`src/rtl/decodificador_secded_param_if.sv`:
```
// decodificador_secded_param_if: codeword input channel and decoded result channel
// Input channel : entrada_valida/entrada_lista handshake, palabra, inyectar, mascara_error
// Output channel: salida_valida/salida_lista handshake, dato_corregido, sindrome, error_simple, error_doble
// slave = decoder side, master = producer/consumer side
interface decodificador_secded_param_if #(
    parameter int DATA_W = 4
);
    function automatic int calc_p(input int dw);
        int p;
        p = 0;
        for (int i = 1; i < 8; i++) if (p == 0 && (1 << i) >= dw + i + 1) p = i;
        return p;
    endfunction
    localparam int P = calc_p(DATA_W);
    localparam int N = DATA_W + P + 1;
    logic              entrada_valida;
    logic              entrada_lista;
    logic [N-1:0]      palabra;
    logic              inyectar;
    logic [N-1:0]      mascara_error;
    logic              salida_valida;
    logic              salida_lista;
    logic [DATA_W-1:0] dato_corregido;
    logic [P-1:0]      sindrome;
    logic              error_simple;
    logic              error_doble;
    modport slave (
        input  entrada_valida, palabra, inyectar, mascara_error, salida_lista,
        output entrada_lista, salida_valida, dato_corregido, sindrome, error_simple, error_doble
    );
    modport master (
        output entrada_valida, palabra, inyectar, mascara_error, salida_lista,
        input  entrada_lista, salida_valida, dato_corregido, sindrome, error_simple, error_doble
    );
endinterface

```
`src/rtl/decodificador_secded_param.sv`:
```
// decodificador_secded_param: two-stage extended-Hamming SECDED decoder with saturating error counters
// reloj, reinicio_n      : clock, synchronous active-low reset
// bus (slave modport)    : codeword in with injection mask, decoded data/syndrome/flags out
// limpiar_contadores     : synchronous clear of both counters (wins over an increment)
// cuenta_simple/doble    : saturating counts of single/double errors seen at output handshakes
module decodificador_secded_param #(
    parameter int DATA_W   = 4,
    parameter bit CORREGIR = 1'b1,
    parameter int CNT_W    = 8
) (
    input  logic                        reloj,
    input  logic                        reinicio_n,
    decodificador_secded_param_if.slave bus,
    input  logic                        limpiar_contadores,
    output logic [CNT_W-1:0]            cuenta_simple,
    output logic [CNT_W-1:0]            cuenta_doble
);
    function automatic int calc_p(input int dw);
        int p;
        p = 0;
        for (int i = 1; i < 8; i++) if (p == 0 && (1 << i) >= dw + i + 1) p = i;
        return p;
    endfunction
    // codeword bit index holding data bit k: k-th non-power-of-two Hamming position, minus one
    function automatic int data_bit(input int k);
        int c, r;
        c = 0;
        r = 0;
        for (int i = 0; i < 64; i++) begin
            if (((i + 1) & i) != 0) begin
                if (c == k) r = i;
                c++;
            end
        end
        return r;
    endfunction
    localparam int P = calc_p(DATA_W);
    localparam int N = DATA_W + P + 1;
    logic              s1_valid_q, s1_valid_d;
    logic [N-1:0]      r_q, r_d;
    logic              s2_valid_q, s2_valid_d;
    logic [DATA_W-1:0] dato_q, dato_d;
    logic [P-1:0]      sind_q, sind_d;
    logic              es_q, es_d;
    logic              ed_q, ed_d;
    logic [CNT_W-1:0]  cs_q, cs_d;
    logic [CNT_W-1:0]  cd_q, cd_d;
    logic              s2_load, in_hs, out_hs, ld;
    logic [P-1:0]      syn;
    logic              st, in_rng, fix;
    logic [DATA_W-1:0] dato_x;
    assign s2_load = !s2_valid_q || bus.salida_lista;
    assign in_hs   = bus.entrada_valida && bus.entrada_lista;
    assign out_hs  = s2_valid_q && bus.salida_lista;
    assign ld      = s2_load && s1_valid_q;
    always_comb begin
        syn = '0;
        for (int i = 0; i < N - 1; i++) syn = syn ^ (r_q[i] ? P'(i + 1) : '0);
        st = ^r_q;
        // shortened codes leave syndromes beyond the last position unmapped
        in_rng = 32'(syn) < N;
        fix = CORREGIR && st && in_rng;
    end
    // correction folded into extraction: only a data bit whose position equals the syndrome flips
    for (genvar k = 0; k < DATA_W; k++) begin : g_dato
        localparam int B = data_bit(k);
        assign dato_x[k] = r_q[B] ^ (fix && syn == P'(B + 1));
    end
    always_comb begin
        s1_valid_d = in_hs || (s1_valid_q && !s2_load);
        r_d        = in_hs ? bus.palabra ^ (bus.inyectar ? bus.mascara_error : '0) : r_q;
        s2_valid_d = s2_load ? s1_valid_q : s2_valid_q;
        dato_d     = ld ? dato_x : dato_q;
        sind_d     = ld ? syn : sind_q;
        es_d       = ld ? st && in_rng : es_q;
        ed_d       = ld ? syn != '0 && (!st || !in_rng) : ed_q;
        cs_d       = limpiar_contadores ? '0 : (out_hs && es_q && cs_q != '1) ? cs_q + CNT_W'(1) : cs_q;
        cd_d       = limpiar_contadores ? '0 : (out_hs && ed_q && cd_q != '1) ? cd_q + CNT_W'(1) : cd_q;
    end
    always_ff @(posedge reloj) begin
        if (!reinicio_n) begin
            s1_valid_q <= 1'b0;
            r_q        <= '0;
            s2_valid_q <= 1'b0;
            dato_q     <= '0;
            sind_q     <= '0;
            es_q       <= 1'b0;
            ed_q       <= 1'b0;
            cs_q       <= '0;
            cd_q       <= '0;
        end else begin
            s1_valid_q <= s1_valid_d;
            r_q        <= r_d;
            s2_valid_q <= s2_valid_d;
            dato_q     <= dato_d;
            sind_q     <= sind_d;
            es_q       <= es_d;
            ed_q       <= ed_d;
            cs_q       <= cs_d;
            cd_q       <= cd_d;
        end
    end
    assign bus.entrada_lista  = !s1_valid_q || s2_load;
    assign bus.salida_valida  = s2_valid_q;
    assign bus.dato_corregido = dato_q;
    assign bus.sindrome       = sind_q;
    assign bus.error_simple   = es_q;
    assign bus.error_doble    = ed_q;
    assign cuenta_simple      = cs_q;
    assign cuenta_doble       = cd_q;
endmodule

```
`src/flat_wrapper.sv`:
```
// flat-port wrapper written by rule: the top's interface ports become plain ports
module decodificador_secded_param_flat 
#(
    parameter int DATA_W   = 4,
    parameter bit CORREGIR = 1'b1,
    parameter int CNT_W    = 8
)
  (reloj, reinicio_n, limpiar_contadores, cuenta_simple, cuenta_doble, bus_entrada_valida, bus_palabra, bus_inyectar, bus_mascara_error, bus_salida_lista, bus_entrada_lista, bus_salida_valida, bus_dato_corregido, bus_sindrome, bus_error_simple, bus_error_doble);
  decodificador_secded_param_if #(.DATA_W(DATA_W)) bus_i ();
  input  logic reloj;
  input  logic reinicio_n;
  input  logic limpiar_contadores;
  output logic [CNT_W-1:0] cuenta_simple;
  output logic [CNT_W-1:0] cuenta_doble;
  input wire logic [$bits(bus_i.entrada_valida)-1:0] bus_entrada_valida;
  input wire logic [$bits(bus_i.palabra)-1:0] bus_palabra;
  input wire logic [$bits(bus_i.inyectar)-1:0] bus_inyectar;
  input wire logic [$bits(bus_i.mascara_error)-1:0] bus_mascara_error;
  input wire logic [$bits(bus_i.salida_lista)-1:0] bus_salida_lista;
  output wire logic [$bits(bus_i.entrada_lista)-1:0] bus_entrada_lista;
  output wire logic [$bits(bus_i.salida_valida)-1:0] bus_salida_valida;
  output wire logic [$bits(bus_i.dato_corregido)-1:0] bus_dato_corregido;
  output wire logic [$bits(bus_i.sindrome)-1:0] bus_sindrome;
  output wire logic [$bits(bus_i.error_simple)-1:0] bus_error_simple;
  output wire logic [$bits(bus_i.error_doble)-1:0] bus_error_doble;
  assign bus_i.entrada_valida = bus_entrada_valida;
  assign bus_i.palabra = bus_palabra;
  assign bus_i.inyectar = bus_inyectar;
  assign bus_i.mascara_error = bus_mascara_error;
  assign bus_i.salida_lista = bus_salida_lista;
  assign bus_entrada_lista = bus_i.entrada_lista;
  assign bus_salida_valida = bus_i.salida_valida;
  assign bus_dato_corregido = bus_i.dato_corregido;
  assign bus_sindrome = bus_i.sindrome;
  assign bus_error_simple = bus_i.error_simple;
  assign bus_error_doble = bus_i.error_doble;
  decodificador_secded_param #(.DATA_W(DATA_W), .CORREGIR(CORREGIR), .CNT_W(CNT_W)) u_core (.reloj(reloj), .reinicio_n(reinicio_n), .bus(bus_i), .limpiar_contadores(limpiar_contadores), .cuenta_simple(cuenta_simple), .cuenta_doble(cuenta_doble));
endmodule
```
`config.mk`:
```
export PLATFORM = ihp-sg13g2
export DESIGN_NAME = decodificador_secded_param_flat
export DESIGN_NICKNAME = d
export VERILOG_FILES = /design/src/rtl/decodificador_secded_param_if.sv /design/src/rtl/decodificador_secded_param.sv /design/src/flat_wrapper.sv
export SDC_FILE = /design/constraint.sdc
export NUM_CORES = 1
export LEC_CHECK = 0
export ABC_AREA = 1
export BUFFER_PORTS_ARGS = -buffer_cell sg13g2_buf_2
export CORE_UTILIZATION = 58
export CTS_CLUSTER_SIZE = 4
export DETAILED_ROUTE_END_ITERATION = 8
export HOLD_SLACK_MARGIN = 0.08
export PLACE_DENSITY = 0.9
export SYNTH_ARGS = -nofsm -noshare
export SYNTH_HDL_FRONTEND = slang
export SYNTH_SLANG_ARGS = --single-unit
```
`constraint.sdc`:
```
create_clock -name reloj -period 3.4 [get_ports reloj]
set_input_delay 0.51 -clock reloj [delete_from_list [all_inputs] [get_ports reloj]]
set_output_delay 0.51 -clock reloj [all_outputs]
set_load 0.01 [all_outputs]
```
==> out/metrics.cfg, run 1 <==
[run_status]
status=finished, final reports clean

[timing]
final.setup.worst_slack_ps=1970
setup_viol=0
fin_crit_ps=1430
worst_pin_slew_ps=306
slew_headroom_pct=87.8
rsz0062_at_grt=false
post-route-period-util_pct=42.1
finalMaxSlewViolations=0
skew_ps=5.93
fanout_violations=0
setup_tns_ps=0
finalHoldViolations=0
fmax_mhz=699

[worst_setup_path]
cp_data_arrival_time_ps=920
path_class=in -> out
worstSetupEndpointType=output pin
cp.required_ps=2890
path_max_fanout=3
critPathLaunchType=primary input

[drt]
routed_via_density=5.05
drtIter0Drc=105
num_vias=1678
ant_nets=0
wl_per_cell_um=18.1
wl_um=5990
drc=0
drt-pass1-iter-count=4

[global_routing]
grt_max_degree=9
antenna_found_initial=0
grt_usage_pct=7.36
grt_pass1_vias=1745
grt_pass1_wl_um=10200
overflow=0

[place]
dp.cells=318
place_congestion=0.509
dp_hpwl_um=4880
pre_cts_slack_ps=1910
io_buffers=48

[clocking]
postCtsSetupBuffers=0
cts_buffer_depth=2
root_buffer=buf_4
numCtsBuffers=9
cts_resized=0
hold_buffers=0
cts_sinks=35
insertion_delay_ps=230
cts_tree=done
cts_max_level=3
clk_pin_slew_ps=40

[pwr]
vdd_drop_max_v=0.00190
leakage_uw=0.113
power_density_nw_per_um2=208

[hold_path]
hold_path.class=reg -> reg

[floorplanning]
dieHeight_um=113
pin_count=49
core_area_sq_um=5840
die_x_um=113
num_rows=20
die_area_sq_um=12700
start_util_pct=59.9
nWellTaps=0

[finish]
fillers=291
multiInputGateArea_sq_um=1610
final_cell_count_no_fill=332
drive_gt1_share_pct=21.7
fin_nets=351
diodes=0
seq_area_sq_um=1710
area_growth_syn_to_layout_pct=24.6

[yosys]
postSynthAreaPerCell_sq_um=15.0
synth_top_area_share_pct=49.0
synth_area_sq_um=3500
syn_inst=233
ys_ff_latch=35
synth_top_cell_by_area=dfrbpq_1
ys_types=22
yosysSeqAreaShare_pct=49.0
synth_area_leaders=dfrbpq_1 49%, nand2_1 6.6%, xnor2_1 6.6%
yosys_warnings=1

[job]
maxCapViolations=0

==> routing by layer <==
layer | share of wire [%] | wire (um) | vias up | track usage [%]
Metal3 | 40 | 2410 | 23 | 10.0
Metal1 | - | - | 947 | -
Metal2 | 56 | 3370 | 708 | 20.8
Metal5 | 0 | 0 | - | 0
Metal4 | 3.4 | 205 | 0 | 0
==> worst paths after layout <==
check | cells after the start | slack [ps] | startpoint | endpoint
worst max-delay path | 4 | 1970 | bus_salida_lista | bus_entrada_lista
worst min-delay path | 2 | 310 | u_core.cuenta_simple[0] | u_core.cuenta_simple[0]
worst max register to register | 8 | 2110 | u_core.r_q[6] | u_core.bus.dato_corregido[0]
worst min register to register | 2 | 310 | u_core.cuenta_simple[0] | u_core.cuenta_simple[0]
==> metrics by stage <==
| stage | utilization (%) | hold WS (ps) | area [sq um] | power (uW) |
|---|---|---|---|---|
| after floorplan | - | 298 | 3740 | 679 |
| after global placement | 71.9 | 301 | 4200 | 711 |
| after detailed placement | 71.9 | 299 | 4200 | 716 |
| after CTS | 74.6 | 313 | 4360 | 911 |
| after global routing | 74.6 | 324 | 4360 | 948 |
| final | 74.6 | 312 | 4360 | 906 |
==> area by class of cell <==
type	instances	share of cell area, %
flip-flops and latches	35	39.3
tie cells	35	5.83
repair buffers	54	11.0
multi-input cells	169	36.9
inverters	25	3.29
clock inverters	5	0.624
clock buffers	9	3.00
==> cell families (layout without fill, tap and decap cells) <==
| logic type | count (synthesis) | after routing | synth area share (%) |
|---|---|---|---|
| AOI/OAI and AO/OA | 47 | 47 | 12.2 |
| xor gates and xnor gates | 24 | 24 | 9.96 |
| buffers and inverters | 28 | 93 | 4.77 |
| DFF | 35 | 35 | 49.0 |
| other | 1 | 35 | 0.207 |
| and+or+nand+nor | 98 | 98 | 23.9 |
==> power breakdown <==
group / switching, uW / internal, uW
sequential: 10.4 / 578
clock: 94.3 / 101
combinational: 72.1 / 49.9
==> cell usage in the layout (no fill, tap or decap), types with 6 or more instances in the layout <==
| master | Yosys | final |
|---|---|---|
| buf_2 | 1 | 48 |
| dfrbpq_1 | 35 | 35 |
| tiehi | 1 | 35 |
| nand2_1 | 32 | 32 |
| inv_1 | 23 | 28 |
| a21oi_1 | 25 | 25 |
| o21ai_1 | 22 | 22 |
| nor2_1 | 21 | 21 |
| xnor2_1 | 16 | 16 |
| nor3_1 | 11 | 11 |
| buf_4 | 0 | 9 |
| xor2_1 | 8 | 8 |
| nor2b_1 | 7 | 7 |
| nand3_1 | 7 | 7 |
| nand2_2 | 6 | 6 |
| buf_1 | 2 | 6 |
==> sequential cells by signal, indices dropped and copies added, names as in the netlist <==
name and count:
u_core.bus.error_simple 1, u_core.cuenta_doble 8, u_core.bus.dato_corregido 4, u_core.cuenta_simple 8
u_core.s1_valid_q 1, u_core.bus.salida_valida 1, u_core.bus.error_doble 1, u_core.r_q 8
u_core.bus.sindrome 3
==> critical path: stages <==
cell and delay [ps]:
buf_2 70, nor2_1 120, nand2_1 110, buf_2 110
==> synthesized netlist by cell type <==
| master | number |
|---|---|
| tiehi | 1 |
| xor2_1 | 8 |
| buf_2 | 1 |
| dfrbpq_1 | 35 |
| xnor2_1 | 16 |
| nor2_1 | 21 |
| inv_4 | 1 |
| o21ai_1 | 22 |
| nor2b_2 | 3 |
| buf_1 | 2 |
| nor2b_1 | 7 |
| nand2_2 | 6 |
| and2_1 | 2 |
| nand2_1 | 32 |
| nand3_1 | 7 |
| nor3_1 | 11 |
| nand4_1 | 3 |
| inv_1 | 23 |
| inv_2 | 1 |
| a21oi_1 | 25 |
| nor2_2 | 4 |
| and3_1 | 2 |
No activity file was read; power rests on OpenSTA's default activity.
==> inputs of run 2 (changes only) <==
CORE_UTILIZATION = 49   (was 58)
PLACE_DENSITY = 0.81   (was 0.9)
clock period = 1.2 ns   (was 3.4 ns; I/O delays follow)
==> run 2 against run 1 <==
Compared with the run above: sequential share of layout area decreased by 1.5 points; register-to-register slack got worse by 2100 ps; clock skew increased by 0.59 ps; power increased to 2.9 times the previous value; first-iteration DRC count increased by 30%; via count increased by 7.0%; sequential power increased to 2.8 times the previous value; non-clock buffer count increased by 23; critical path type is now reg -> reg; largest cell class unchanged.
==> out/metrics.cfg, run 2 (synthesis gave the netlist of run 1 again) <==
[clocking]
insertion_delay_ps=220
root_buffer=buf_4
cts_buffer_depth=2
cts_sinks=35
cts_tree=done
clk_pin_slew_ps=40
hold_buffers=0
cts_max_level=3
numCtsBuffers=9

[global_routing]
grt_pass1_wl_um=10000
grt_max_degree=9
grt_pass1_vias=1759
grt_usage_pct=6.45
antenna_found_initial=0
overflow=0

[finish]
final_area_sq_um=4550
area_growth_syn_to_layout_pct=30.2
fin_nets=374
final_common_cell=buf_2
diodes=0
drive_gt1_share_pct=23.4
layout_common_cells=49 x buf_2, 35 x tiehi, 30 x nand2_1, 30 x dfrbpq_1

[pwr]
seq_power_share_pct=63.1
p_comb_share_pct=15.7
power.internal_uw=2110
power_frac_clock_pct=21.2
leakage_uw=0.152
p_sw_share_pct=20.4
p_sw_uw=541
power_density_nw_per_um2=581
vdd_drop_max_v=0.00825

[timing]
finalHoldViolations=0
post-route-period-util_pct=98.1
fanout_violations=0
setup_viol=0
finalMaxSlewViolations=0
setup_tns_ps=0
skew_ps=6.52
fin_crit_ps=1180
slew_headroom_pct=91.5
fmax_mhz=850
rsz0062_at_grt=true
worst_pin_slew_ps=213
final.setup.worst_slack_ps=23.2

[floorplanning]
dieHeight_um=119
die_area_sq_um=14300
pin_count=49
num_rows=21
start_util_pct=52.5
die_x_um=119
core_area_sq_um=6670
nWellTaps=0

[worst_setup_path]
path_class=reg -> reg
startpoint=u_core.r_q[5]
path_common_cell=nor2_1
path_max_fanout=7
cp_cell_sequence=xnor2_1 -> buf_1 -> xor2_1 -> nand2_1 -> nand2_2 -> inv_1 -> nor2_1 -> nor2_1 -> nor3_1 -> nor2_1
r2r-start=u_core.r_q[5]
worstSetupEndpointType=flip-flop
cp_data_arrival_time_ps=1280
cp.buffers_inverters=2
cp.required_ps=1300
critPathLaunchType=flip-flop
slowest_delay_ps=210
crit_family=simple AND/OR/NAND/NOR gates
crit_slowest_cell=dfrbpq_2

[hold_path]
worstHoldStart=bus_entrada_valida
hold_path.class=in -> reg

[drt]
drtIter0Drc=136
routed_via_density=5.06
drc=0
num_vias=1796
drt-pass1-iter-count=4
ant_nets=0
wl_per_cell_um=18.8
wl_um=6660

[place]
placed_area_sq_um=4240
io_buffers=48
place_congestion=0.497
dp_hpwl_um=5090
pre_cts_slack_ps=-35.7

[run_status]
status=finished, final reports clean

[job]
maxCapViolations=0

run 2: timing repair:
item,CTS,global route
endpoints found under the setup margin,3,16
setup buffers,6,12
pin swaps,2,9
resized for setup,0,10
run 2: worst paths after layout:
kind,depth (start not counted),slack (ps),to
setup / recovery,10,20,u_core.bus.dato_corregido[0]
hold / removal,3,140,u_core.s1_valid_q
setup reg to reg,10,20,u_core.bus.dato_corregido[0]
hold reg to reg,2,310,u_core.cuenta_simple[3]
run 2: worst min-delay path, delay by kind of cell:
kind | cells | cell delay, ps
buffers and inverters | 2 | 90
AO/OA/AOI/OAI | 1 | 50
run 2: routing by layer:
metal | global-route usage [%] | routed length (um) | share of wire (%) | up-vias
Metal1 | - | - | - | 988
Metal5 | 0 | 0 | 0 | -
Metal4 | 0 | 146 | 2.2 | 0
Metal3 | 9.85 | 2780 | 42 | 38
Metal2 | 16.8 | 3730 | 56 | 770
run 2: power groups by stage:
stage | clock [uW] | combinational (uW) | sequential, uW
after floorplan | 0 | 241 | 1680
after global placement | 0 | 337 | 1680
after detailed placement | 0 | 344 | 1680
after CTS | 571 | 366 | 1670
after global routing | 628 | 458 | 1670
final | 562 | 415 | 1670
run 2: cell type report:
| class | instances | area [sq um] |
|---|---|---|
| clock inverters | 5 | 27.2 |
| flip-flops and latches | 35 | 1720 |
| clock buffers | 9 | 131 |
| inverters | 25 | 143 |
| repair buffers | 77 | 648 |
| multi-input cells | 169 | 1630 |
| fillers | 344 | 2110 |
| tie cells | 35 | 254 |
run 2: metrics by stage:
step	power (uW)	hold slack (ps)	std cells	util, %
final	2650	144	355	68.3
after detailed placement	2030	304	324	63.6
after global placement	2020	288	324	63.6
after global routing	2760	133	355	68.3
after CTS	2600	136	344	66.7
after floorplan	1920	286	267	-
==> inputs of run 3 (changes only) <==
CORE_ASPECT_RATIO = 1.5   (was not set)
==> run 3 against run 2 <==
Compared with the run above: power fell by 1.3%; routed wire length fell by 2.8%; sequential power barely moved; largest cell class unchanged; register-to-register slack improved by 30 ps; fmax rose by 2.7%; flip-flop and latch count did not move; first-iteration DRC count fell by 18%.
==> out/metrics.cfg, run 3 (synthesis gave the netlist of run 1 again) <==
[timing]
fanout_violations=0
skew_ps=1.92
fmax_mhz=872
fin_crit_ps=1150
setup_tns_ps=0
finalMaxSlewViolations=0
finalHoldViolations=0
worst_pin_slew_ps=186
post-route-period-util_pct=95.5
final.setup.worst_slack_ps=53.7
setup_viol=0
rsz0062_at_grt=true
slew_headroom_pct=92.6

[finish]
diodes=0
final_common_cell=buf_2
layout_common_cells=48 x buf_2, 35 x tiehi, 28 x nand2_1, 28 x dfrbpq_1, 27 x inv_1
fin_nets=371
drive_gt1_share_pct=24.7
area_growth_syn_to_layout_pct=30.0
fillers=369
final_area_sq_um=4550

[pwr]
p_sw_share_pct=20.2
total_power_uw=2610
power.internal_uw=2090
leakage_uw=0.172
p_comb_share_pct=14.4
power_frac_clock_pct=21.6
vdd_drop_max_v=0.00380
seq_power_share_pct=63.9
p_sw_uw=528
power_density_nw_per_um2=575

[drt]
wl_um=6470
metal4WireLength_um=172
wl_metal3_um=2340
wl_per_cell_um=18.4
ant_nets=0
drt-pass1-iter-count=4
routedLengthmetal2_um=3960
drc=0
routed_via_density=4.87
drtIter0Drc=111
num_vias=1715

[hold_path]
hold_path.class=in -> reg
holdPathStages=3

[clocking]
cts_buffer_depth=2
insertion_delay_ps=230
clk_pin_slew_ps=40
cts_sinks=35
hold_buffers=0
cts_tree=done
cts_max_level=3
root_buffer=buf_4
numCtsBuffers=9

[place]
place_congestion=0.505
placed_area_sq_um=4230
dp_hpwl_um=5150
pre_cts_slack_ps=14.3
io_buffers=48

[floorplanning]
num_rows=27
nWellTaps=0
die_area_sq_um=14400
start_util_pct=49.9
core_area_sq_um=7010
dieHeight_um=138
die_x_um=104
pin_count=49

[worst_setup_path]
path_max_fanout=4
r2r_cells=8
worstSetupEndpointType=flip-flop
cp.required_ps=1310
cp_data_arrival_time_ps=1260
path_class=reg -> reg
critPathLaunchType=flip-flop

[run_status]
status=finished, final reports clean

[global_routing]
grt_max_degree=9
overflow=0
grt_usage_pct=6.36
grt_pass1_wl_um=9940
grt_pass1_vias=1617
antenna_found_initial=0

[job]
maxCapViolations=0

-- run 3: cell types whose count changed in the layout (fill, tap and decap cells not counted), sizes merged --
cell,delta
buf,-3
-- run 3: per-stage QoR --
stage	utilization, %	hold slack, ps	cells
after floorplan	-	286	267
after global placement	60.4	288	322
after detailed placement	60.4	287	322
after CTS	62.6	127	336
after global routing	64.9	130	352
final	64.9	135	352
-- run 3: per-layer routing --
layer | GRT usage (%) | up-vias | part of all wire, %
Metal1 | - | 987 | -
Metal4 | 0 | 0 | 2.7
Metal2 | 18.9 | 696 | 61
Metal5 | 0 | - | 0
Metal3 | 7.93 | 32 | 36
-- run 3: power groups by stage --
stage	Clock (uW)	Combinational, uW	Sequential [uW]
after floorplan	0	241	1680
after global placement	0	346	1680
after detailed placement	0	357	1690
after CTS	577	358	1670
after global routing	632	418	1670
final	566	378	1670
-- run 3: worst max-delay path, cell delays in order (launching register included) --
cell      delay (ps)
dfrbpq_2         210
xnor2_1          180
xnor2_1          160
nor2_1           140
nand2_1           90
nor2_1            70
nor2_1            40
nor3_1            90
nor2_1            50
-- run 3: final cells by class --
class / instances / area, sq um / share of cell area, %
inverter: 25 / 145 / 3.19
clock buffer: 9 / 131 / 2.87
clock inverter: 5 / 27.2 / 0.599
timing repair buffer: 74 / 631 / 13.9
tie: 35 / 254 / 5.59
multi-input combinational: 169 / 1630 / 35.9
sequential: 35 / 1730 / 38.0
-- run 3: timing repair --
item / in CTS / in global routing
endpoints found under the hold margin: 0 / 0
gates resized for setup: 0 / 14
setup buffers: 0 / 16
setup endpoints to repair: 0 / 20
-- run 3: path summary, 6_finish.rpt --
check                                 end  slack (ps)                    start
min reg2reg       u_core.cuenta_simple[3]         300  u_core.cuenta_simple[3]
max reg2reg  u_core.bus.dato_corregido[0]          50            u_core.r_q[6]
min                     u_core.s1_valid_q         140       bus_entrada_valida
max          u_core.bus.dato_corregido[0]          50            u_core.r_q[6]
